### src/rtl/if_fetch_buffer_if.sv
// Fetch-stage bus: PC register hookup, instruction-memory handshake and decode-side head entry.
// The slave modport is the fetch buffer itself; master is whatever surrounds it.
interface if_fetch_buffer_if;
    logic [31:0] pc;
    logic        pc_we;
    logic        im_req;
    logic [31:0] im_addr;
    logic        im_ack;
    logic [31:0] im_rdata;
    logic        flush;
    logic        id_ready;
    logic        ir_valid;
    logic [31:0] ir;
    logic [31:0] ir_pc;

    modport slave (
        input  pc, im_ack, im_rdata, flush, id_ready,
        output pc_we, im_req, im_addr, ir_valid, ir, ir_pc
    );

    modport master (
        output pc, im_ack, im_rdata, flush, id_ready,
        input  pc_we, im_req, im_addr, ir_valid, ir, ir_pc
    );
endinterface

### src/rtl/if_fetch_buffer.sv
// Instruction fetch buffer: issues one memory read at a time and queues the returned
// {pc, instr} pairs in a 4-entry FIFO that feeds decode.
//
// state | meaning
// IDLE  | no read outstanding; issues the next fetch when a FIFO slot is free
// WAIT  | read outstanding; its data will be pushed on im_ack
// DROP  | read outstanding but squashed by a flush; its data is discarded on im_ack
module if_fetch_buffer (
    input  logic clk,
    input  logic reset,
    if_fetch_buffer_if.slave bus
);
    typedef enum logic [1:0] {IDLE, WAIT, DROP} state_t;

    state_t      state_q, state_d;
    logic [2:0]  count_q;
    logic [1:0]  rd_ptr_q, wr_ptr_q;
    logic [31:0] addr_q;
    logic [31:0] mem_pc [4];
    logic [31:0] mem_ir [4];

    logic        outstanding;
    logic [3:0]  pending;
    logic        issue, push, pop;
    logic        req, we;
    logic        head_valid;
    logic [31:0] fetch_addr;

    // A slot is reserved at issue time, so a push never sees a full FIFO.
    assign outstanding = (state_q != IDLE);
    assign pending     = {1'b0, count_q} + {3'b000, outstanding};
    assign fetch_addr  = {bus.pc[31:2], 2'b00};
    assign issue       = !reset && (state_q == IDLE) && !bus.flush && (pending < 4'd4);
    assign head_valid  = !reset && (count_q != 3'd0);

    always_comb begin
        state_d = state_q;
        req     = 1'b0;
        we      = 1'b0;
        push    = 1'b0;
        case (state_q)
            IDLE: begin
                if (issue) begin
                    req     = 1'b1;
                    we      = 1'b1;
                    state_d = WAIT;
                end
            end
            WAIT: begin
                if (bus.im_ack) begin
                    push    = !bus.flush;
                    state_d = IDLE;
                end else if (bus.flush) begin
                    state_d = DROP;
                end
            end
            // The ack retires the squashed read even if another flush arrives with it;
            // staying in DROP there would wait forever for an ack that never comes.
            DROP: begin
                if (bus.im_ack) state_d = IDLE;
            end
            default: state_d = IDLE;
        endcase
        if (bus.flush) we = 1'b1;
        if (reset) begin
            req  = 1'b0;
            we   = 1'b0;
            push = 1'b0;
        end
    end

    assign pop = head_valid && bus.id_ready && !bus.flush;

    always_ff @(posedge clk) begin
        if (reset) begin
            state_q  <= IDLE;
            count_q  <= 3'd0;
            rd_ptr_q <= 2'd0;
            wr_ptr_q <= 2'd0;
            addr_q   <= 32'd0;
        end else begin
            state_q <= state_d;
            if (issue) addr_q <= fetch_addr;
            if (bus.flush) begin
                count_q  <= 3'd0;
                rd_ptr_q <= 2'd0;
                wr_ptr_q <= 2'd0;
            end else begin
                if (push) wr_ptr_q <= wr_ptr_q + 2'd1;
                if (pop)  rd_ptr_q <= rd_ptr_q + 2'd1;
                count_q <= count_q + {2'b00, push} - {2'b00, pop};
            end
        end
    end

    always_ff @(posedge clk) begin
        if (push) begin
            mem_pc[wr_ptr_q] <= addr_q;
            mem_ir[wr_ptr_q] <= bus.im_rdata;
        end
    end

    assign bus.im_req   = req;
    assign bus.pc_we    = we;
    assign bus.im_addr  = fetch_addr;
    assign bus.ir_valid = head_valid;
    assign bus.ir       = head_valid ? mem_ir[rd_ptr_q] : 32'd0;
    assign bus.ir_pc    = head_valid ? mem_pc[rd_ptr_q] : 32'd0;
endmodule

### src/flat_wrapper.sv
// flat-port wrapper written by rule: the top's interface ports become plain ports
module if_fetch_buffer_flat 
  (clk, reset, bus_pc, bus_im_ack, bus_im_rdata, bus_flush, bus_id_ready, bus_pc_we, bus_im_req, bus_im_addr, bus_ir_valid, bus_ir, bus_ir_pc);
  if_fetch_buffer_if bus_i ();
  input  logic clk;
  input  logic reset;
  input wire logic [$bits(bus_i.pc)-1:0] bus_pc;
  input wire logic [$bits(bus_i.im_ack)-1:0] bus_im_ack;
  input wire logic [$bits(bus_i.im_rdata)-1:0] bus_im_rdata;
  input wire logic [$bits(bus_i.flush)-1:0] bus_flush;
  input wire logic [$bits(bus_i.id_ready)-1:0] bus_id_ready;
  output wire logic [$bits(bus_i.pc_we)-1:0] bus_pc_we;
  output wire logic [$bits(bus_i.im_req)-1:0] bus_im_req;
  output wire logic [$bits(bus_i.im_addr)-1:0] bus_im_addr;
  output wire logic [$bits(bus_i.ir_valid)-1:0] bus_ir_valid;
  output wire logic [$bits(bus_i.ir)-1:0] bus_ir;
  output wire logic [$bits(bus_i.ir_pc)-1:0] bus_ir_pc;
  assign bus_i.pc = bus_pc;
  assign bus_i.im_ack = bus_im_ack;
  assign bus_i.im_rdata = bus_im_rdata;
  assign bus_i.flush = bus_flush;
  assign bus_i.id_ready = bus_id_ready;
  assign bus_pc_we = bus_i.pc_we;
  assign bus_im_req = bus_i.im_req;
  assign bus_im_addr = bus_i.im_addr;
  assign bus_ir_valid = bus_i.ir_valid;
  assign bus_ir = bus_i.ir;
  assign bus_ir_pc = bus_i.ir_pc;
  if_fetch_buffer u_core (.clk(clk), .reset(reset), .bus(bus_i));
endmodule
### config.mk
export PLATFORM = asap7
export DESIGN_NAME = if_fetch_buffer_flat
export DESIGN_NICKNAME = d
export VERILOG_FILES = /design/src/rtl/if_fetch_buffer_if.sv /design/src/rtl/if_fetch_buffer.sv /design/src/flat_wrapper.sv
export SDC_FILE = /design/constraint.sdc
export NUM_CORES = 1
export LEC_CHECK = 0
export BUFFER_PORTS_ARGS = -buffer_cell BUFx2_ASAP7_75t_R
export CAP_MARGIN = 20
export CORE_UTILIZATION = 37
export CORNER = TC
export DETAILED_ROUTE_END_ITERATION = 16
export PLACE_DENSITY = 0.66
export SLEW_MARGIN = 20
export SYNTH_ARGS = -nofsm -noshare
export SYNTH_HDL_FRONTEND = slang
export SYNTH_SLANG_ARGS = --single-unit
### constraint.sdc
# times in ps, capacitances in fF
create_clock -name clk -period 270 [get_ports clk]
set_clock_uncertainty 10 [all_clocks]
set_input_delay 27 -clock clk [delete_from_list [all_inputs] [get_ports clk]]
set_output_delay 27 -clock clk [all_outputs]
set_load 0.5 [all_outputs]
==> summary.txt, run 1 <==
Run status
  • Outcome: complete, but fails checks
  • Failing checks: setup timing

Clock network
  • Clock Tree Buf Depth: 3
  • Cts bufs inserted: 18
  • CTS tree: done
  • Clk sink count: 289
  • Skew-Pair Late Insertion Delay: 87 ps
  • H-tree depth: 1
  • CTS Root Cell: BUFx8
  • Reg clk slew, reported paths: 17 ps

Timing
  • Setup TNS: -6333 ps
  • Max-slew headroom: 38.91%
  • Worst Tran Pin Value: 195.5 ps
  • Min Hold Slack: 2.593 ps
  • Period utilization: 130.8%
  • Max-slew violation count: 0
  • RSZ-0062 raised after global routing: true
  • Hold Fails Final Rpt: 0
  • # setup viols final: 179
  • Final WS setup: -83.04 ps
  • Fmax: 2833 MHz
  • Min Clock Period, post-route: 353.0 ps

Critical path
  • Arrival @ worst endpoint: 316 ps
  • Crit end category: output pin
  • Crit path kind: reg2out
  • Critical Path RT: 233 ps
  • Max FO, Critical Path: 20
  • Crit start category: flip-flop

Route
  • Final WL: 4.540 mm
  • Residual DRC: 0
  • Initial DRT Pass Iterations: 4
  • Iteration-0 DRC Markers: 325
  • Wire length per cell: 2.236 um
  • Vias: 14,340
  • DR vias/cell: 7.065
  • Post-DRT Antenna Nets: 0

Cells and area
  • Layout fillers: 2,476
  • Ant diodes: 0
  • Multi-input combinational cell area: 95.00 sq um
  • FF/Latch Area: 84.36 sq um
  • Area growth from synthesis to layout: 25.04%
  • Non-Filler Instances: 2,030
  • Share of layout cells above drive strength 1: 51.07%
  • Fin nets: 1,920

Logic synthesis
  • Synth top area share: 43.18%
  • Number of synthesized register bits: 289
  • Distinct cells, synth: 26
  • Syn Std Cell Area: 195.2 sq um
  • FFs w/ async S/R, synth: 0%
  • Synth Warn #: 1
  • Synthesized instance count: 1,496
  • Seq/Total Area, Yosys: 43.18%
  • Top cells by area, synth: DFFHQNx1, OA21x2, AOI21x1, OA211x2, NAND2x1
  • Top_reg_cell synth: DFFHQNx1
  • Most common cell in the netlist: DFFHQNx1
  • Commonest cells post-synth: DFFHQNx1, OA21x2, NAND2x1, AOI21x1, INVx1
  • Leading area contributor after synthesis: DFFHQNx1
  • Syn Area/Cell: 0.1304 sq um

Power
  • Switching part of the total: 23.63%
  • P_leak: 275.0 nW
  • Pwr dens: 12,520 nW/um^2
  • Net switching power figure: 0.0007222 W
  • Clock power share: 35.8%
  • Largest vdd supply drop: 0.004411 V
  • Flop pwr share: 50.5%
  • Combinational share of power: 13.6%
  • Pint: 0.002333 W

Flow run
  • Max-cap violation count: 0

Die
  • Die Y-Extent: 24.97 um
  • Die ar.: 623.3 sq um
  • Die width: 24.97 um
  • Starting Density: 37.58%
  • Rows: 84
  • Ports: 168
  • Core outline area: 519.3 sq um

Global routing
  • Overall Global Routing Usage: 8.279%
  • Largest net degree at the start of global routing: 59
  • Vias in the first global route: 13,460
  • Gr ovfl total: 0
  • First-pass GRT wire length: 6.728 mm

Placement
  • Routability cong.: 0.5364
  • PortBufs: 161
  • Detail Placement HPWL: 2.722 mm
  • Placed cells: 1,743

Hold path
  • Type of the worst min-delay path: in2reg
[state kept, by name (all words and copies together), names as in the netlist, named ones only]
signal and flops:
u_core.rd_ptr_q 2, u_core.state_q 2, u_core.mem_ir 128, u_core.addr_q 30, u_core.wr_ptr_q 2, u_core.count_q 3
u_core.mem_pc 120
[through the flow]
stage | worst slack (ps) | instance area, sq um | utilization [%] | power (W)
4_1_cts | -84.56 | 236.7 | 45.59 | 0.003062
3_5_place_dp | -8.854 | 208.8 | 40.21 | 0.001933
6_report | -83.04 | 244.0 | 46.99 | 0.003056
2_1_floorplan | -5.491 | 195.3 | - | 0.001875
5_1_grt | -93.91 | 244.0 | 46.99 | 0.003131
3_3_place_gp | -4.185 | 208.8 | 40.21 | 0.001926
[kinds of logic (layout without fill, tap and decap cells)]
family,count (synthesis),after routing,synth area share [%]
AOI/OAI and AO/OA,563,563,31.27
xor gates and xnor gates,4,4,0.3287
adders and majority gates,1,1,0.1046
buffers and inverters,292,655,9.466
DFF,289,289,43.18
other,1,4,0.02241
and+or+nand+nor,346,346,15.63
[power by group through the flow]
stage	Sequential [W]	Combinational, W	Clock (W)
floorplan	0.00157	0.000301	0
global placement	0.00158	0.000342	0
detailed placement	0.00159	0.000347	0
CTS	0.00155	0.000411	0.00111
global route	0.00155	0.000439	0.00114
finish	0.00154	0.000416	0.00109
[critical path: stages, from the launching register on]
cell and delay (ps):
DFFHQNx3 80, BUFx12f 31, BUFx12f 27, NAND2x1 13, OA211x2 28, OA21x2 22, BUFx2 18
[metal layers]
layer | routed length, um | up-vias | GRT usage [%]
M7 | 0 | - | 0
M6 | 0 | 0 | 0
M5 | 118 | 0 | 1.436
M4 | 398 | 119 | 1.759
M3 | 2240 | 699 | 17.33
M2 | 1782 | 7839 | 19.51
M1 | - | 5684 | -
[timing repair]
action | in CTS | in global routing
resized for setup | 42 | 92
hold endpoints to repair | 168 | 5
setup buffers | 8 | 9
gates cloned | 5 | 14
pin swaps | 10 | 11
endpoints found under the setup margin | 105 | 207
hold buffers | 216 | 5
[cell type report]
| type | count | share of cell area (%) |
|---|---|---|
| multi-input cells | 914 | 38.93 |
| flip-flops and latches | 289 | 34.57 |
| repair buffers | 490 | 18.56 |
| clock buffers | 27 | 3.167 |
| inverters | 133 | 2.402 |
| well taps | 168 | 2.008 |
| clock inverters | 5 | 0.2868 |
| tie cells | 4 | 0.07170 |
[final timing paths]
path                   startpoint              endpoint  slack, ps  cells past startpoint
max                     flip-flop          bus_ir_pc[2]        -83                      6
min                         reset     u_core.count_q[1]          3                      5
min reg2reg  u_core.mem_pc[0][29]  u_core.mem_pc[0][29]         44                      1
max reg2reg     u_core.state_q[1]  u_core.mem_ir[1][16]        -36                      6
[cells in the final DEF (no fill, tap or decap), types with 4 or more instances in the layout]
cell and n:
INVx1 130, OR3x1 34, AO21x1 64, OA211x2 124
AOI21x1 152, AND3x1 38, NAND2x1 136, AND2x4 9
TIELOx1 4, BUFx16f 19, OAI21x1 32, NOR2x1 31
BUFx3 36, AND2x2 58, BUFx2 371, OA21x2 191
BUFx12f 19, BUFx24 4, NAND2x2 26, BUFx10 6
DFFHQNx1 285, BUFx4f 8, BUFx6f 48
Note: power is estimated with default switching activity, not from simulation.
==> run 2: changes to the inputs <==
Settings changed: TNS_END_PERCENT set to 50.
==> run 2 against run 1 <==
Against the previous run:
- the flow still finishes with violations (setup timing)
- die area unchanged
- non-clock buffer count fell by 4
- combinational power about the same
- final cell count down 0.20%
- sequential power about the same
- highest routed layer unchanged
- power is essentially flat
- worst setup slack improved by 0.29 ps
- largest power group unchanged
- sequential share of layout area grew 0.23 points
- clock power is essentially flat
- wire length is 2.0% lower
- flip-flop and latch count unchanged
- maximum frequency hardly changed
==> summary.txt, run 2 (same netlist as run 1, synthesis figures left out) <==
Critical path
  • Crit end category: output pin
  • Largest stage delay on the critical path: 80 ps (about the same)
  • Arrival @ worst endpoint: 316 ps (about the same)
  • Crit path kind: reg2out
  • Crit path max-delay family: flip-flops
  • CP max stage cell: DFFHQNx3
  • Critical path, cell by cell: BUFx6f -> BUFx16f -> NAND2x1 -> OA211x2 -> OA21x2 -> BUFx2
  • Crit start category: flip-flop
  • Reg2reg end: u_core.mem_pc[2][19]
  • Reg2Reg Launch Point: u_core.state_q[1]
  • Worst path bufs/invs: 3 (unchanged)
  • R2r setup slk: -17 ps (+20 ps)
  • Reg2reg path depth: 8 (+2)
  • Max FO, Critical Path: 26 (+30%)
  • Critical path depth in cells: 6 (unchanged)
  • Critical Path RT: 233 ps (about the same)

Route
  • Post-DRT Antenna Nets: 0 (unchanged)
  • Final WL: 4.448 mm (-2.0%)
  • Vias: 14,240 (-0.73%)
  • Residual DRC: 0 (unchanged)
  • Wire length per cell: 2.195 um (-1.8%)
  • DR vias/cell: 7.027 (-0.54%)
  • Iteration-0 DRC Markers: 299 (-8.0%)
  • Initial DRT Pass Iterations: 4 (unchanged)

Timing
  • Min Clock Period, post-route: 352.8 ps (-0.2923 ps)
  • Max-slew violation count: 0 (unchanged)
  • Fmax: 2835 MHz (about the same)
  • Period utilization: 130.6% (about the same)
  • RSZ-0062 raised after global routing: true
  • Max-slew headroom: 38.33% (-0.58 points)
  • # setup viols final: 184 (+2.8%)
  • Worst Tran Pin Value: 197.4 ps (+1.870 ps)
  • Hold Fails Final Rpt: 0 (unchanged)
  • Final WS setup: -82.75 ps (+0.2923 ps)

Placement
  • Detail Placement HPWL: 2.722 mm (unchanged)
  • Worst slack, placed: -8.854 ps (unchanged)
  • Routability cong.: 0.5364 (unchanged)
  • PortBufs: 161 (unchanged)
  • Placed cell areas: 208.8 sq um (unchanged)

Clock network
  • Skew-Pair Late Insertion Delay: 87 ps (about the same)
  • Clk sink count: 289 (unchanged)
  • CTS tree: done
  • Reg clk slew, reported paths: 17 ps (about the same)
  • CTS Root Cell: BUFx8
  • Cts bufs inserted: 18 (unchanged)
  • H-tree depth: 1 (unchanged)
  • Clock Tree Buf Depth: 3 (unchanged)

Die
  • Core outline area: 519.3 sq um (unchanged)
  • Die Y-Extent: 24.97 um (unchanged)
  • Die ar.: 623.3 sq um (unchanged)
  • Rows: 84 (unchanged)
  • Ports: 168 (unchanged)
  • Starting Density: 37.58% (unchanged)
  • Die width: 24.97 um (unchanged)

Global routing
  • Vias in the first global route: 13,370 (-0.68%)
  • M4 usage: 1.765% (+0.0063 points)
  • Gr ovfl total: 0 (unchanged)
  • GRT busiest layer: M2
  • Largest net degree at the start of global routing: 59 (unchanged)
  • M3 Use GR: 17.16% (-0.17 points)
  • Grt M2 use: 19.08% (-0.43 points)
  • First-pass GRT wire length: 6.645 mm (-1.2%)
  • Overall Global Routing Usage: 8.158% (-0.12 points)

Cells and area
  • Area growth from synthesis to layout: 24.21%
  • Share of layout cells above drive strength 1: 50.27% (-0.81 points)
  • Multi-input combinational cell area: 94.65 sq um (-0.37%)
  • Most frequent cells in the layout: BUFx2, DFFHQNx1, OA21x2
  • Post-route cell area: 242.4 sq um (-0.66%)
  • Max FFs per register: 128 (unchanged)
  • Fin nets: 1,916 (-0.21%)
  • Ant diodes: 0 (unchanged)
  • Largest registers: u_core.mem_ir x128, u_core.mem_pc x120, u_core.addr_q x30
  • Layout fillers: 2,498 (+0.89%)
  • Commonest non-fill, non-tap cell in the layout: BUFx2
  • FF/Latch Area: 84.36 sq um (unchanged)
  • Largest Register: u_core.mem_ir

Power
  • Largest vdd supply drop: 0.004961 V (+12%)
  • P_leak: 271.1 nW (-1.4%)
  • Pwr dens: 12,600 nW/um^2 (+0.62%)

Hold path
  • Hold Startpoint: bus_pc[7]
  • Type of the worst min-delay path: in2reg
  • Worst hold path cell count: 5 (unchanged)
  • Hold EP: u_core.addr_q[7]

Run status
  • Outcome: complete, but fails checks
  • Failing checks: setup timing

Flow run
  • Max-cap violation count: 0 (unchanged)
run 2: cell count changes in the layout (fill, tap and decap cells not counted), moves of 4 or more:
cell | before | now
NAND2x2 | 26 | 15
BUFx3 | 36 | 42
BUFx6f | 48 | 44
AND2x4 | 9 | 16
NAND2x1 | 136 | 147
AND2x2 | 58 | 51
run 2: final cells by class:
| class | instances | share of cell area, % |
|---|---|---|
| multi-input cells | 914 | 39.05 |
| flip-flops and latches | 289 | 34.80 |
| repair buffers | 486 | 18.15 |
| clock buffers | 27 | 3.188 |
| inverters | 133 | 2.424 |
| well taps | 168 | 2.021 |
| clock inverters | 5 | 0.2887 |
| tie cells | 4 | 0.07218 |
run 2: worst max-delay path by stage:
stage                            from             endpoint  slack (ps)
floorplan                       reset    u_core.count_q[2]          -5
global placement    u_core.state_q[1]  u_core.mem_pc[2][3]          -4
detailed placement  u_core.state_q[1]  u_core.mem_pc[2][5]          -9
CTS                         flip-flop            bus_ir[3]         -85
global route                flip-flop        bus_ir_pc[17]         -95
finish                      flip-flop        bus_ir_pc[30]         -83
run 2: repair_timing:
action / CTS / global route
endpoints found under the hold margin: 168 / 5
endpoints found under the setup margin: 105 / 222
resized for setup: 14 / 97
setup buffers: 1 / 18
pin swaps: 12 / 8
hold buffers: 213 / 5
cloned: 1 / 14
run 2: report_power, final:
group	internal [W]	total [W]	switching, W
logic	0.000280	0.000416	0.000136
clock network	0.000617	0.00109	0.000478
registers	0.00144	0.00154	0.000106
total	0.00233	0.00305	0.000721
run 2: tightest hold or removal path, cell delays in order:
cell and delay, ps:
BUFx2 15, BUFx2 18, BUFx2 18, OA21x2 22
BUFx2 17
run 2: per-layer routing:
layer	vias to the layer above	share of wire, %	routed length [um]
M2	7752	39	1754
M6	0	0	0
M4	121	8.5	379
M7	-	0	0
M5	0	2.7	120
M3	687	49	2193
M1	5676	-	-
run 2: metrics by stage:
| step | util (%) | setup TNS, ps | instances | power, W | hold slack (ps) |
|---|---|---|---|---|---|
| 3_5_place_dp | 40.21 | -183.1 | 1743 | 0.001933 | 44.92 |
| 5_1_grt | 46.68 | -7212 | 2026 | 0.003130 | 0.2076 |
| 3_3_place_gp | 40.21 | -82.38 | 1743 | 0.001926 | 44.43 |
| 4_1_cts | 45.09 | -5248 | 1990 | 0.003059 | 0.2868 |
| 2_1_floorplan | - | -5.491 | 1499 | 0.001875 | 25.20 |
| 6_report | 46.68 | -5968 | 2026 | 0.003054 | 3.069 |
==> run 3: changes to the inputs <==
Settings changed: ABC_AREA set to 1.
==> run 3 against run 2 <==
Against the previous run:
- the flow still finishes with violations (setup timing)
- via count rose by 17%
- first-iteration DRC count decreased by 7.7%
- maximum frequency increased by 0.59%
- register-to-register slack lost 2 ps
- final area increased by 8.2%
- final cell count is 11% higher
- non-clock buffer count increased by 18
- combinational power grew 8.9%
==> summary.txt, run 3 <==
Run status
  • Outcome: complete, but fails checks
  • Failing checks: setup timing

Global routing
  • Largest net degree at the start of global routing: 69 (+17%)
  • Gr ovfl total: 0 (unchanged)
  • Vias in the first global route: 14,880 (+11%)
  • First-pass GRT wire length: 7.950 mm (+20%)
  • Overall Global Routing Usage: 9.212% (+1.1 points)

Clock network
  • CTS tree: done
  • CTS Root Cell: BUFx8
  • Clk sink count: 289 (unchanged)
  • Clock Tree Buf Depth: 3 (unchanged)
  • Reg clk slew, reported paths: 17 ps (about the same)
  • H-tree depth: 1 (unchanged)
  • Skew-Pair Late Insertion Delay: 89 ps (+2 ps)
  • Cts bufs inserted: 18 (unchanged)

Logic synthesis
  • Synth top area share: 40.29% (-2.9 points)
  • Distinct cells, synth: 26 (unchanged)
  • Top cells by area, synth: DFFHQNx1, AO21x1, NAND2x1, OR3x1, BUFx2
  • Syn Std Cell Area: 209.2 sq um (+7.2%)
  • Top_reg_cell synth: DFFHQNx1
  • Syn Area/Cell: 0.1213 sq um (-7.0%)
  • Largest family of logic cells by synthesized area: compound AO/OA/AOI/OAI gates
  • Seq/Total Area, Yosys: 40.29% (-2.9 points)
  • Compound-Gate Fraction of Synth Area: 26.65% (-4.6 points)
  • FFs w/ async S/R, synth: 0% (unchanged)
  • Synthesized instance count: 1,725 (+15%)
  • XOR/XNOR Fraction of Synth Area: 0.1533% (-0.18 points)
  • Commonest cells post-synth: AO21x1, DFFHQNx1, NAND2x1, OR3x1, BUFx2
  • Adder-cell share of the synthesized area: 0.09758% (-0.0070 points)
  • Synth Warn #: 1 (unchanged)
  • Simple-Gate Fraction of Synth Area: 24.66% (+9.0 points)
  • Most common cell in the netlist: AO21x1
  • Number of synthesized register bits: 289 (unchanged)
  • Leading area contributor after synthesis: DFFHQNx1

Die
  • Ports: 168 (unchanged)
  • Core outline area: 556.9 sq um (+7.2%)
  • Rows: 87 (+3.6%)
  • Die ar.: 664.5 sq um (+6.6%)
  • Starting Density: 37.56% (about the same)
  • Die Y-Extent: 25.78 um (+3.2%)
  • Die width: 25.78 um (+3.2%)

Timing
  • Worst Tran Pin Value: 144.6 ps (-52.76 ps)
  • Max-slew headroom: 54.81% (+16 points)
  • Max-slew violation count: 0 (unchanged)
  • Fmax: 2851 MHz (+0.59%)
  • Setup TNS: -6260 ps (-292.1 ps)
  • # setup viols final: 282 (+53%)
  • RSZ-0062 raised after global routing: true
  • Final WS setup: -80.69 ps (+2.056 ps)
  • Min Clock Period, post-route: 350.7 ps (-2.056 ps)
  • Hold Fails Final Rpt: 0 (unchanged)
  • Period utilization: 129.9% (-0.76 points)

Cells and area
  • Largest Register: u_core.mem_ir
  • Max FFs per register: 128 (unchanged)
  • Area growth from synthesis to layout: 25.41%
  • Share of layout cells above drive strength 1: 28.54% (-22 points)
  • Largest registers: u_core.mem_ir x128, u_core.mem_pc x120, u_core.addr_q x30
  • Fin nets: 2,132 (+11%)
  • Most frequent cells in the layout: AO21x1, BUFx2, DFFHQNx1
  • Commonest non-fill, non-tap cell in the layout: AO21x1
  • Ant diodes: 0 (unchanged)

Placement
  • Worst slack, placed: -1.031 ps (+7.823 ps)
  • Routability cong.: 0.5441 (+1.4%)
  • PortBufs: 161 (unchanged)
  • Detail Placement HPWL: 2.969 mm (+9.1%)

Critical path
  • Critical Path RT: 233 ps (about the same)
  • Crit path kind: reg2out
  • Crit end category: output pin
  • Max FO, Critical Path: 15 (-42%)
  • Arrival @ worst endpoint: 314 ps (-2 ps)
  • R2r setup slk: -18 ps (-2 ps)
  • Reg2reg path depth: 9 (+1)
  • Reg2Reg Launch Point: u_core.state_q[1]
  • Crit start category: flip-flop
  • Reg2reg end: u_core.mem_ir[2][24]

Flow run
  • Max-cap violation count: 0 (unchanged)

Hold path
  • Worst hold path cell count: 6 (+1)
  • Hold EP: u_core.mem_ir[1][17]
  • Type of the worst min-delay path: in2reg
  • Hold Startpoint: bus_im_rdata[17]

Route
  • Initial DRT Pass Iterations: 6 (+2)
  • Iteration-0 DRC Markers: 276 (-7.7%)
  • Final WL: 5.594 mm (+26%)
  • Wire length per cell: 2.488 um (+13%)
  • Vias: 16,640 (+17%)
  • Post-DRT Antenna Nets: 0 (unchanged)
  • Residual DRC: 0 (unchanged)
  • DR vias/cell: 7.404 (+5.4%)

Power
  • Tot Pwr: 0.002957 W (-3.2%)
  • P_leak: 297.9 nW (+9.9%)
  • Pwr dens: 11,270 nW/um^2 (-11%)
  • Largest vdd supply drop: 0.005108 V (+3.0%)
## run 3: cell types whose count changed after synthesis, sizes merged, moves of 86 or more
cell   delta
AO21    +433
AOI21    -86
NAND2   +118
OA21    -185
OA211   -124
OR3     +217
## run 3: cells by family after synthesis
logic type      count (synthesis)
flops                         289
simple gates                  584
compound gates                603
buf+inv                       245
other cells                     1
xor+xnor                        2
fa+ha+maj                       1
## run 3: per-layer routing
layer	routed length, um	GRT usage (%)
M4	644	1.941
M5	111	1.353
M2	2030	21.49
M7	0	0
M6	0	0
M3	2808	19.67
## run 3: worst max-delay path by stage
stage / start / end / slack [ps] / cells past startpoint
after floorplan: u_core.state_q[1] / u_core.count_q[1] / -15 / 8
after global placement: flip-flop / bus_ir[15] / 0.5 / 5
after detailed placement: u_core.state_q[1] / u_core.mem_ir[0][15] / -1 / 7
after CTS: flip-flop / bus_ir[2] / -78 / 7
after global routing: flip-flop / bus_ir_pc[16] / -91 / 7
final: flip-flop / bus_ir_pc[16] / -81 / 7
## run 3: final cells by class
cell class,count,area [sq um]
clock inverters,6,0.9623
repair inverters,3,0.3062
repair buffers,504,53.93
tie cells,4,0.1750
multi-input cells,1190,107.9
well taps,174,5.074
inverters,52,2.624
clock buffers,26,7.013
fillers,2737,294.5
flip-flops and latches,289,84.32
## run 3: what timing repair did
item                       4_1_cts  5_1_grt
gates cloned                     9       37
setup endpoints to repair      118      286
pin swaps                       26       76
setup buffers                    5       28
hold endpoints to repair       168        0
resized for setup               83      169
hold buffers                   197        0
## run 3: worst max-delay path, cell delays in order, from the launching register on
cell and delay, ps:
DFFHQNx3 68, BUFx6f 27, INVx11 13, BUFx12f 24
AO21x1 22, AO21x1 24, AOI21x1 17, BUFx3 21
## run 3: where the power goes
group / leakage (nW) / internal [W] / switching [W]
clock network: 11.6 / 0.000557 / 0.000472
registers: 62.9 / 0.00142 / 0.0000570
logic: 223 / 0.000266 / 0.000187
## run 3: stage by stage
step                      std cells  utilization (%)  hold slack [ps]  instance area, sq um
after floorplan                1728                -            24.51                 209.4
after global placement         1940            39.59            43.84                 220.5
after detailed placement       1940            39.59            44.14                 220.5
after CTS                      2183            44.37           0.2862                 247.1
after global routing           2248            47.11           0.8269                 262.3
final                          2248            47.11            3.128                 262.3
